**src/rtl/key_pkg.sv**
```systemverilog
// Shared constants, FSM state type and key-class helpers for the keypad entry path.
package key_pkg;

    localparam logic [4:0] KEY_NONE = 5'b10000;
    localparam logic [3:0] KEY_CLR  = 4'd10;
    localparam logic [3:0] KEY_BSP  = 4'd11;

    typedef enum logic [1:0] {
        IDLE,
        DEB,
        HELD
    } state_e;

    function automatic logic is_digit(input logic [3:0] code);
        return code <= 4'd9;
    endfunction

    function automatic logic is_pressed(input logic [4:0] key);
        return ~key[4];
    endfunction

endpackage

```
**src/rtl/key_debounce.sv**
```systemverilog
// Registers the scanner code and debounces it into one accept pulse per physical press.
module key_debounce
    import key_pkg::*;
#(
    parameter int unsigned STABLE_CYCLES = 4
) (
    input  logic       CLK,
    input  logic       RST_n,
    input  logic [4:0] key_i,
    output logic       acc_pulse,
    output logic [3:0] acc_code
);

    localparam logic [3:0] CNT_LAST = 4'(STABLE_CYCLES - 1);

    logic [4:0] key_q;
    logic [3:0] cand_q, cand_d;
    logic [3:0] cnt_q, cnt_d;
    state_e     state_q, state_d;

    always_ff @(posedge CLK or negedge RST_n) begin
        if (!RST_n) begin
            key_q   <= KEY_NONE;
            cand_q  <= 4'd0;
            cnt_q   <= 4'd0;
            state_q <= IDLE;
        end else begin
            key_q   <= key_i;
            cand_q  <= cand_d;
            cnt_q   <= cnt_d;
            state_q <= state_d;
        end
    end

    always_comb begin
        state_d   = state_q;
        cnt_d     = cnt_q;
        cand_d    = cand_q;
        acc_pulse = 1'b0;
        case (state_q)
            IDLE: begin
                if (is_pressed(key_q)) begin
                    cand_d  = key_q[3:0];
                    cnt_d   = 4'd1;
                    state_d = DEB;
                end
            end
            DEB: begin
                if (key_q == {1'b0, cand_q}) begin
                    if (cnt_q == CNT_LAST) begin
                        acc_pulse = 1'b1;
                        cnt_d     = 4'd0;
                        state_d   = HELD;
                    end else begin
                        cnt_d = cnt_q + 4'd1;
                    end
                end else begin
                    cnt_d   = 4'd0;
                    state_d = IDLE;
                end
            end
            HELD: begin
                // Any pressed sample, even a different key, restarts the release count.
                if (is_pressed(key_q)) begin
                    cnt_d = 4'd0;
                end else if (cnt_q == CNT_LAST) begin
                    cnt_d   = 4'd0;
                    state_d = IDLE;
                end else begin
                    cnt_d = cnt_q + 4'd1;
                end
            end
            default: begin
                cnt_d   = 4'd0;
                state_d = IDLE;
            end
        endcase
    end

    assign acc_code = cand_q;

endmodule

```
**src/rtl/key_entry_buffer.sv**
```systemverilog
// Debounced keypad front end feeding a right-aligned BCD digit entry buffer.
module key_entry_buffer
    import key_pkg::*;
#(
    parameter int unsigned STABLE_CYCLES = 4,
    parameter int unsigned DIGITS        = 4
) (
    input  logic                  CLK,
    input  logic                  RST_n,
    input  logic [4:0]            Key,
    output logic                  KeyValid,
    output logic [3:0]            KeyCode,
    output logic [4*DIGITS-1:0]   Digits,
    output logic [2:0]            Count,
    output logic                  Overflow
);

    localparam int unsigned DW   = 4 * DIGITS;
    localparam logic [2:0]  FULL = 3'(DIGITS);

    logic          acc_pulse;
    logic [3:0]    acc_code;

    logic          key_valid_q, key_valid_d;
    logic [3:0]    key_code_q, key_code_d;
    logic [DW-1:0] digits_q, digits_d;
    logic [2:0]    count_q, count_d;
    logic          overflow_q, overflow_d;

    key_debounce #(
        .STABLE_CYCLES (STABLE_CYCLES)
    ) u_debounce (
        .CLK       (CLK),
        .RST_n     (RST_n),
        .key_i     (Key),
        .acc_pulse (acc_pulse),
        .acc_code  (acc_code)
    );

    always_ff @(posedge CLK or negedge RST_n) begin
        if (!RST_n) begin
            key_valid_q <= 1'b0;
            key_code_q  <= 4'd0;
            digits_q    <= '0;
            count_q     <= 3'd0;
            overflow_q  <= 1'b0;
        end else begin
            key_valid_q <= key_valid_d;
            key_code_q  <= key_code_d;
            digits_q    <= digits_d;
            count_q     <= count_d;
            overflow_q  <= overflow_d;
        end
    end

    // The accept pulse is combinational from the debouncer, so the buffer and
    // KeyValid both land on the accepting edge.
    always_comb begin
        key_valid_d = acc_pulse;
        key_code_d  = key_code_q;
        digits_d    = digits_q;
        count_d     = count_q;
        overflow_d  = overflow_q;
        if (acc_pulse) begin
            key_code_d = acc_code;
            if (is_digit(acc_code)) begin
                if (count_q < FULL) begin
                    digits_d = (digits_q << 4) | DW'(acc_code);
                    count_d  = count_q + 3'd1;
                end else begin
                    overflow_d = 1'b1;
                end
            end else if (acc_code == KEY_CLR) begin
                digits_d   = '0;
                count_d    = 3'd0;
                overflow_d = 1'b0;
            end else if (acc_code == KEY_BSP) begin
                if (count_q != 3'd0) begin
                    digits_d = digits_q >> 4;
                    count_d  = count_q - 3'd1;
                end
            end
        end
    end

    assign KeyValid = key_valid_q;
    assign KeyCode  = key_code_q;
    assign Digits   = digits_q;
    assign Count    = count_q;
    assign Overflow = overflow_q;

endmodule

```
**config.mk**
```make
export PLATFORM = ihp-sg13g2
export DESIGN_NAME = key_entry_buffer
export DESIGN_NICKNAME = d
export VERILOG_FILES = /design/src/rtl/key_pkg.sv /design/src/rtl/key_debounce.sv /design/src/rtl/key_entry_buffer.sv
export SDC_FILE = /design/constraint.sdc
export NUM_CORES = 1
export LEC_CHECK = 0
export BUFFER_PORTS_ARGS = -buffer_cell sg13g2_buf_2
export CORE_MARGIN = 30
export CORE_UTILIZATION = 39
export CTS_CLUSTER_SIZE = 5
export DETAILED_ROUTE_END_ITERATION = 12
export GPL_TIMING_DRIVEN = 0
export PLACE_DENSITY = 0.69
export SLEW_MARGIN = 0
export SYNTH_ARGS = -nofsm -noshare
export SYNTH_HDL_FRONTEND = slang
export SYNTH_SLANG_ARGS = --single-unit
```
**constraint.sdc**
```tcl
create_clock -name CLK -period 3.4 [get_ports CLK]
set_input_delay 0.34 -clock CLK [delete_from_list [all_inputs] [get_ports CLK]]
set_output_delay 0.34 -clock CLK [all_outputs]
set_load 0.01 [all_outputs]
```
==> results.md, run 1 <==
- Hold_buf cts: 0
- Antenna-violating nets left: 0
- WP data required: 3.49 ns
- Io pins: 32
- Max-slew headroom: 82.97%
- Worst-Skew Late Latency: 0.22 ns
- First-pass GRT wire length: 10.01 mm
- Final HPWL DP: 4.896 mm
- Pwr Total: 0.9485 mW
- Unrepaired setup endpoints after global routing: false
- Crit Path Category: reg2reg
- CTS buffer count: 9
- Die Y: 153.3 um
- FF+latch count, synth: 40
- Tmin final: 1.389 ns
- Post-Syn Nets: 190
- Clk root buf: buf_4
- Gr usage total: 3.820%
- Hold Violations, Final: 0
- Clk buf depth: 2
- Synthesized cell area: 0.003393 sq mm
- Largest net degree at the start of global routing: 9
- Area growth from synthesis to layout: 15.13%
- CTS tree: built
- Ratio of cells with drive above 1 in the final layout: 20.68%
- Die width: 153.3 um
- Max-fanout violation count: 0
- Drt total wl: 6.354 mm
- # Taps: 0
- DRT Pass-1 Iters: 4
- Gr ovfl total: 0
- Antenna violations before repair: 0
- Fmax: 719.7 MHz
- Hold Path Class: in2reg
- Crit-path leading delay family: buffers and inverters
- PortBufs: 31
- Cell taking the most area after synthesis: dfrbpq_1
- Number of global-route vias before repair: 1577
- Combinational family with the most area after synthesis: simple AND/OR/NAND/NOR gates
- VDD IR-drop max: 1.382 mV
- Peak fanout along the critical path: 8
- Worst-Margin Slew: 0.4270 ns
- Final setup fails: 0
- # diodes: 0
- Most frequent cell after synthesis: dfrbpq_1
- Slowest stage delay, CP: 0.27 ns
- Starting density of the core: 40.37%
- Final slew viol count: 0
- CTS Sinks: 40
- Proportion of synthesized area in mux cells: 3.744%
- Slowest cell on crit path: dfrbpq_1
- Ys flop type: dfrbpq_1
- Period utilization: 40.87%
- Site Rows: 24
- Crit path buffers/inverters: 3
- Routed len/inst: 26.81 um
- Status: finished, final reports clean
- XOR/XNOR Fraction of Synth Area: 2.995%
- Vias: 1458
- Synth Area per Inst: 18.54 sq um
- DRC violations left: 0
- PD cells: 242.8 mW/mm^2
- RePlAce Congestion: 0.4851
- Setup tns final: 0 ns
- Mapped Cells: 183
- CTS resizes: 0
- MaxCap Viol Count: 0
- Main area contributors after synthesis: dfrbpq_1 58%, o21ai_1 7.0%, nand2_1 6.8%
- Die area: 0.02349 sq mm
- Warnings, synthesis: 1
- Core Box Area: 0.008404 sq mm
- Synth unique cells: 27
- Setup crit end kind: register
- Seq/Total Area, Yosys: 57.76%
- Post-synthesis simple-gate area fraction: 15.78%
- Synth top area share: 57.76%
- Clk_skew: 0.002497 ns
- Layout Nets: 246
- Post-synthesis compound-gate area fraction: 14.53%
- Initial DRC count: 79
- Worst-path clk slew: 0.04 ns
- Leakage: 296.5 nW
- Post-CTS Setup Bufs: 0
- Htree depth: 3
- Nature of the critical path startpoint: register
- Synth cell count leaders: 40 x dfrbpq_1, 32 x nand2_1, 26 x o21ai_1
- Critical path data arrival time: 1.48 ns
- Worst-path cell chain: xor2_1 -> nor4_2 -> nand4_1 -> buf_4 -> buf_8 -> buf_1 -> o21ai_1
- Vias per Instance: 6.152
==> layout by cell type (no fill, tap or decap), drive strengths merged <==
master,count
and2,1
nor4,1
nor2b,1
buf,63
a221oi,2
inv,8
nand3b,2
nand2,32
mux2,7
or3,1
a21oi,4
dfrbpq,40
o21ai,26
or2,1
nand4,4
nor3,6
a22oi,13
nand3,3
nor2,9
xnor2,1
a21o,4
nand2b,2
xor2,6
==> per-stage QoR <==
step	area (sq um)	setup slack (ns)	hold slack (ns)	cells	util [%]
3_3_place_gp	3674	2.188	0.2744	214	43.72
2_1_floorplan	3393	2.339	0.2704	183	-
5_1_grt	3906	1.879	0.1752	237	46.48
4_1_cts	3906	1.982	0.1919	237	46.48
6_report	3906	2.011	0.1996	237	46.48
3_5_place_dp	3776	2.007	0.2801	228	44.93
==> kinds of logic (layout without fill, tap and decap cells) <==
group                     count (synthesis)  count (layout)
muxes                                     7               7
buffers and inverters                    17              71
AOI/OAI and AO/OA                        49              49
and+or+nand+nor                          63              63
xor gates and xnor gates                  7               7
DFF                                      40              40
==> sequential cells by signal, summed over array words and instances, names as in the netlist <==
register and flops:
Count 3, Digits 16, KeyCode 4, KeyValid 1, Overflow 1, u_debounce.acc_code 4
u_debounce.cnt_q 4, u_debounce.key_q 5, u_debounce.state_q 2
==> routing by layer <==
metal	GRT usage (%)	wire length, um	vias up
Metal2	9.724	3454	668
Metal5	0	0	-
Metal4	0	16	0
Metal1	-	-	780
Metal3	5.969	2883	10
==> worst reg2reg max path: stages (launching register included) <==
cell	delay, ns
dfrbpq_1	0.27
xor2_1	0.14
nor4_2	0.19
nand4_1	0.16
buf_4	0.13
buf_8	0.08
buf_1	0.15
o21ai_1	0.12
==> report_power, final <==
| part | switching (mW) | internal, mW | total [mW] |
|---|---|---|---|
| sequential | 0.0137 | 0.655 | 0.668 |
| clock | 0.0988 | 0.0968 | 0.196 |
| combinational | 0.0489 | 0.0354 | 0.0843 |
==> cell type report <==
cell class                      count  area (sq um)
Fill cell                         512          4498
Sequential cell                    40          1960
Multi-Input combinational cell    126          1257
Timing Repair Buffer               45         382.8
Buffer                              9         132.5
Clock buffer                        9         130.6
Inverter                            8         43.55
==> final timing paths <==
path / start / end / slack, ns / cells after the start
setup reg to reg: u_debounce.acc_code[1]$_DFFE_PN0P_ / Digits[6]$_DFFE_PN0P_ / 2.01 / 7
hold reg to reg: Overflow$_DFFE_PN0P_ / Overflow$_DFFE_PN0P_ / 0.29 / 2
max in group asynchronous: RST_n / Count[2]$_DFFE_PN0P_ / 2.56 / 3
min in group asynchronous: RST_n / u_debounce.cnt_q[3]$_DFFE_PN0P_ / 0.46 / 2
hold / removal: Key[2] / u_debounce.key_q[2]$_DFF_PN0_ / 0.20 / 1
setup / recovery: u_debounce.acc_code[1]$_DFFE_PN0P_ / Digits[6]$_DFFE_PN0P_ / 2.01 / 7
No activity file was read; power rests on OpenSTA's default activity.
==> run 2, diff against run 1 <==
==> constraint.sdc (replaced) <==
create_clock -name CLK -period 1.4 [get_ports CLK]
set_input_delay 0.14 -clock CLK [delete_from_list [all_inputs] [get_ports CLK]]
set_output_delay 0.14 -clock CLK [all_outputs]
set_load 0.01 [all_outputs]
==> results.md, run 2 (synthesis gave the netlist of run 1 again) <==
- Final Instance Area: 0.004015 sq mm (+2.8%)
- CTS tree: built
- Vias: 1483 (+1.7%)
- Final setup fails: 0 (unchanged)
- PD cells: 577.8 mW/mm^2 (+140%)
- WP data required: 1.49 ns (-2.00 ns)
- Worst-Skew Late Latency: 0.22 ns (about the same)
- Initial DRC count: 99 (+25%)
- Placed cell area: 0.003776 sq mm (unchanged)
- CTS buffer count: 9 (unchanged)
- Number of global-route vias before repair: 1598 (+1.3%)
- Setup crit end kind: register
- Core Box Area: 0.008404 sq mm (unchanged)
- Leakage: 292.9 nW (-1.2%)
- MaxCap Viol Count: 0 (unchanged)
- Metal2 Routed Length: 3.533 mm (+2.3%)
- Metal4 WL post-DR: 83 um (+420%)
- Die area: 0.02349 sq mm (unchanged)
- Max-fanout violation count: 0 (unchanged)
- Final WS setup: 0.07839 ns (-1.932 ns)
- Gr ovfl total: 0 (unchanged)
- First-pass GRT wire length: 10.07 mm (+0.64%)
- Status: finished, final reports clean
- # diodes: 0 (unchanged)
- Net switching power: 0.3978 mW (+150%)
- VDD IR-drop max: 3.408 mV (+150%)
- Logic pwr share: 9.4% (+0.5 points)
- Routed len/inst: 26.56 um (-0.92%)
- Io pins: 32 (unchanged)
- Hold Path Class: in2async
- Htree depth: 3 (unchanged)
- Final slew viol count: 0 (unchanged)
- Peak fanout along the critical path: 8 (unchanged)
- Crit Path Category: reg2reg
- Antenna violations before repair: 0 (unchanged)
- Nature of the critical path startpoint: register
- Ratio of cells with drive above 1 in the final layout: 23.87% (+3.2 points)
- Sequential share of power: 70.1% (-0.4 points)
- Tmin final: 1.322 ns (-0.06785 ns)
- Site Rows: 24 (unchanged)
- Drt total wl: 6.455 mm (+1.6%)
- Clk buf depth: 2 (unchanged)
- Die width: 153.3 um (unchanged)
- Die Y: 153.3 um (unchanged)
- DRT Pass-1 Iters: 4 (unchanged)
- Period utilization: 94.40% (+54 points)
- Max reg flops: 16 (unchanged)
- Largest net degree at the start of global routing: 9 (unchanged)
- Hold Violations, Final: 0 (unchanged)
- PortBufs: 31 (unchanged)
- RePlAce Congestion: 0.4851 (unchanged)
- Place WS: 0.006746 ns (-2.000 ns)
- Worst R2R Start: u_debounce.state_q[1]$_DFFE_PN0P_
- CTS Sinks: 40 (unchanged)
- Vias per Instance: 6.103 (-0.80%)
- Worst-path clk slew: 0.04 ns (about the same)
- Max-slew headroom: 83.13% (+0.16 points)
- Gr usage total: 3.832% (+0.013 points)
- Layout Nets: 252 (+2.4%)
- Critical path data arrival time: 1.42 ns (-0.06 ns)
- Clk pwr share: 20.6% (about the same)
- Clk root buf: buf_4
- Clk_skew: 0.003144 ns (+0.0006474 ns)
- Metal3 wire length: 2.838 mm (-1.6%)
- # Taps: 0 (unchanged)
- Commonest non-fill, non-tap cells in the layout: 38 x dfrbpq_1, 38 x buf_2, 31 x nand2_1
- Sw Share: 17.15% (+0.13 points)
- Fmax: 756.7 MHz (+5.1%)
- Internal Power: 1.922 mW (+140%)
- DRC violations left: 0 (unchanged)
- Starting density of the core: 40.37% (unchanged)
- Crit. Startpoint: u_debounce.state_q[1]$_DFFE_PN0P_
- Pwr Total: 2.320 mW (+140%)
- Area growth from synthesis to layout: 18.34%
- Antenna-violating nets left: 0 (unchanged)
- Worst-Margin Slew: 0.4230 ns (-0.003983 ns)
- Final HPWL DP: 4.896 mm (unchanged)
==> run 2: cell types whose count changed in the layout (fill, tap and decap cells not counted), moves of 2 or more <==
cell           change
dfrbpq_1           -2
dlygate4sd3_1      +5
buf_1              -4
buf_2              +5
dfrbpq_2           +2
==> run 2: area by class of cell <==
| cell class | count | area, sq um |
|---|---|---|
| fillers | 502 | 4389 |
| flip-flops and latches | 40 | 1963 |
| multi-input cells | 126 | 1265 |
| repair buffers | 51 | 480.8 |
| plain buffers | 9 | 132.5 |
| clock buffers | 9 | 130.6 |
| inverters | 8 | 43.55 |
==> run 2: path summary, 6_finish.rpt <==
| path | cells after the start | slack (ns) | end |
|---|---|---|---|
| max in group asynchronous | 3 | 0.75 | u_debounce.acc_code[1]$_DFFE_PN0P_ |
| setup reg to reg | 7 | 0.08 | Digits[6]$_DFFE_PN0P_ |
| setup / recovery | 7 | 0.08 | Digits[6]$_DFFE_PN0P_ |
| hold reg to reg | 2 | 0.29 | Overflow$_DFFE_PN0P_ |
| min in group CLK | 2 | 0.29 | Overflow$_DFFE_PN0P_ |
| hold / removal | 2 | 0.26 | u_debounce.cnt_q[3]$_DFFE_PN0P_ |
==> run 2: metrics by stage <==
stage / util, % / TNS (ns) / hold WS, ns / std cells
after floorplan: - / 0 / 0.1722 / 183
after global placement: 43.72 / 0 / 0.2321 / 214
after detailed placement: 44.93 / 0 / 0.2316 / 228
after CTS: 47.28 / 0 / 0.01226 / 241
after global routing: 47.78 / -0.05811 / 0.2617 / 243
final: 47.78 / 0 / 0.2568 / 243
==> run 2: critical path: stages, from the launching register on <==
cell and delay (ns):
dfrbpq_2 0.21, nand3b_1 0.17, nor4_2 0.22, nand4_1 0.15, buf_4 0.13, buf_8 0.08
buf_2 0.12, o21ai_1 0.11
==> run 2: layer usage <==
layer,part of all wire [%],vias up,GRT usage [%]
Metal5,0,-,0
Metal4,1.3,0,0
Metal3,44,14,5.969
Metal2,55,677,9.781
Metal1,-,792,-
==> run 2: power by group through the flow <==
stage / clock network [mW] / registers (mW) / logic [mW]
3_3_place_gp: 0 / 1.64 / 0.190
6_report: 0.477 / 1.63 / 0.217
3_5_place_dp: 0 / 1.64 / 0.206
2_1_floorplan: 0 / 1.64 / 0.132
4_1_cts: 0.488 / 1.62 / 0.214
5_1_grt: 0.531 / 1.63 / 0.241
==> run 2: repair_timing <==
action,in CTS,in global routing
resized for setup,1,8
setup buffers,0,1
hold buffers,4,1
setup endpoints to repair,8,16
pin swaps,0,2
endpoints found under the hold margin,4,1
==> run 3, diff against run 2 <==
==> constraint.sdc (replaced) <==
create_clock -name CLK -period 1.5 [get_ports CLK]
set_input_delay 0.15 -clock CLK [delete_from_list [all_inputs] [get_ports CLK]]
set_output_delay 0.15 -clock CLK [all_outputs]
set_load 0.01 [all_outputs]
==> results.md, run 3 (synthesis gave the netlist of run 1 again) <==
- Status: finished, final reports clean
- VDD IR-drop max: 3.168 mV (-7.1%)
- Starting density of the core: 40.37% (unchanged)
- Number of global-route vias before repair: 1577 (-1.3%)
- Setup crit end kind: register
- Leading cell type in the layout, fill and taps excluded: dfrbpq_1
- Final slew viol count: 0 (unchanged)
- Site Rows: 24 (unchanged)
- Worst-Margin Slew: 0.4231 ns (+0.00005198 ns)
- Final HPWL DP: 4.896 mm (unchanged)
- Non-Filler Instances: 241 (-0.82%)
- Max reg flops: 16 (unchanged)
- Unrepaired setup endpoints after global routing: false
- Worst-path cell chain: nand2_1 -> nor4_2 -> nand4_1 -> buf_4 -> buf_8 -> buf_1 -> o21ai_1
- Hold Path Class: in2reg
- Gr ovfl total: 0 (unchanged)
- Crit Path Category: reg2reg
- Ratio of cells with drive above 1 in the final layout: 20.75% (-3.1 points)
- Crit-path leading delay family: simple AND/OR/NAND/NOR gates
- Drt total wl: 6.342 mm (-1.8%)
- Htree depth: 3 (unchanged)
- Clk root buf: buf_4
- Hold Violations, Final: 0 (unchanged)
- Worst hold stages: 2
- Peak fanout along the critical path: 8 (unchanged)
- Metal3 wire length: 2.856 mm (+0.63%)
- Clk_skew: 0.002535 ns (-0.0006088 ns)
- DRC violations left: 0 (unchanged)
- Die width: 153.3 um (unchanged)
- Slowest cell on crit path: nor4_2
- Final Instance Area: 0.003974 sq mm (-1.0%)
- Crit path buffers/inverters: 3 (unchanged)
- Leakage: 294.2 nW (+0.45%)
- Reg-to-reg critical path endpoint: Digits[6]$_DFFE_PN0P_
- Layout Nets: 250 (-0.79%)
- WP data required: 1.59 ns (+0.10 ns)
- Worst-Skew Late Latency: 0.22 ns (about the same)
- CTS Sinks: 40 (unchanged)
- CTS buffer count: 9 (unchanged)
- PortBufs: 31 (unchanged)
- Critical path data arrival time: 1.46 ns (+0.04 ns)
- Max-slew headroom: 83.13% (about the same)
- Hold path start: Key[4]
- Initial DRC count: 86 (-13%)
- Max Used Layer: Metal4
- Vias per Instance: 6.174 (+1.2%)
- Placed cells: 228 (unchanged)
- Nature of the critical path startpoint: register
- Setup tns final: 0 ns (unchanged)
- Final setup fails: 0 (unchanged)
- Clk buf depth: 2 (unchanged)
- Fmax: 733.3 MHz (-3.1%)
- Gr usage total: 3.820% (-0.013 points)
- Period utilization: 90.91% (-3.5 points)
- RePlAce Congestion: 0.4851 (unchanged)
- # diodes: 0 (unchanged)
- Die area: 0.02349 sq mm (unchanged)
- Io pins: 32 (unchanged)
- Antenna violations before repair: 0 (unchanged)
- Metal4 WL post-DR: 81 um (-2.4%)
- First-pass GRT wire length: 10.01 mm (-0.64%)
- Commonest non-fill, non-tap cells in the layout: 39 x dfrbpq_1, 33 x buf_2, 32 x nand2_1
- FF-to-FF setup slack: 0.14 ns (+0.06 ns)
- Routed len/inst: 26.32 um (-0.94%)
- Hold EP: u_debounce.key_q[4]$_DFF_PN1_
- PD cells: 542.5 mW/mm^2 (-6.1%)
- Slowest stage delay, CP: 0.22 ns (about the same)
- Worst-path clk slew: 0.04 ns (about the same)
- Placed cell area: 0.003776 sq mm (unchanged)
- Core Box Area: 0.008404 sq mm (unchanged)
- DRT Pass-1 Iters: 4 (unchanged)
- Die Y: 153.3 um (unchanged)
- Worst-case reg-to-reg path depth: 7 (unchanged)
- Metal2 Routed Length: 3.404 mm (-3.7%)
- Antenna-violating nets left: 0 (unchanged)
- Area growth from synthesis to layout: 17.11%
- Worst R2R Start: u_debounce.cnt_q[0]$_DFFE_PN0P_
- Tmin final: 1.364 ns (+0.04211 ns)
- Vias: 1488 (+0.34%)
- CTS tree: built
- # Taps: 0 (unchanged)
- Max-fanout violation count: 0 (unchanged)
- MaxCap Viol Count: 0 (unchanged)
- Largest net degree at the start of global routing: 9 (unchanged)
-- run 3: how the worst max path moves through the flow --
stage,startpoint,endpoint,cells past startpoint
2_1_floorplan,u_debounce.acc_code[1]$_DFFE_PN0P_,Count[0]$_DFFE_PN0P_,6
3_3_place_gp,u_debounce.acc_code[1]$_DFFE_PN0P_,Digits[7]$_DFFE_PN0P_,7
3_5_place_dp,u_debounce.acc_code[1]$_DFFE_PN0P_,Digits[15]$_DFFE_PN0P_,7
4_1_cts,u_debounce.acc_code[1]$_DFFE_PN0P_,Digits[15]$_DFFE_PN0P_,7
5_1_grt,u_debounce.cnt_q[0]$_DFFE_PN0P_,Digits[3]$_DFFE_PN0P_,7
6_report,u_debounce.cnt_q[0]$_DFFE_PN0P_,Digits[6]$_DFFE_PN0P_,7
-- run 3: where the power goes --
part           internal [mW]  switching (mW)
Clock                  0.219           0.223
Sequential              1.48          0.0304
Combinational         0.0858           0.112
Total                   1.79           0.365
-- run 3: worst register-to-register path, stage by stage (launching register included) --
cell,delay [ns]
dfrbpq_1,0.21
nand2_1,0.14
nor4_2,0.22
nand4_1,0.16
buf_4,0.13
buf_8,0.08
buf_1,0.16
o21ai_1,0.12
-- run 3: stage by stage --
| step | power [mW] | setup slack (ns) | utilization, % | hold slack (ns) |
|---|---|---|---|---|
| 5_1_grt | 2.233 | 0.006929 | 47.28 | 0.008689 |
| 6_report | 2.156 | 0.1363 | 47.28 | 0.02964 |
| 3_5_place_dp | 1.723 | 0.1067 | 44.93 | 0.2416 |
| 2_1_floorplan | 1.650 | 0.4392 | - | 0.1822 |
| 3_3_place_gp | 1.710 | 0.2878 | 43.72 | 0.2421 |
| 4_1_cts | 2.163 | 0.08203 | 46.48 | 0.001887 |
-- run 3: routing by layer --
metal	track usage, %	vias to the layer above
Metal1	-	788
Metal3	5.969	15
Metal5	0	-
Metal2	9.724	685
Metal4	0	0
-- run 3: repair_timing --
item | in CTS | in global routing
hold buffers | 0 | 4
setup endpoints to repair | 0 | 8
setup buffers | 0 | 0
hold endpoints to repair | 0 | 4
resized for setup | 0 | 1
-- run 3: area by class of cell --
type                       instances  area, sq um
timing repair buffer              49        448.2
inverter                           8        43.55
fill                             507         4431
multi-input combinational        126         1257
buffer                             9        132.5
sequential                        40         1961
clock buffer                       9        130.6
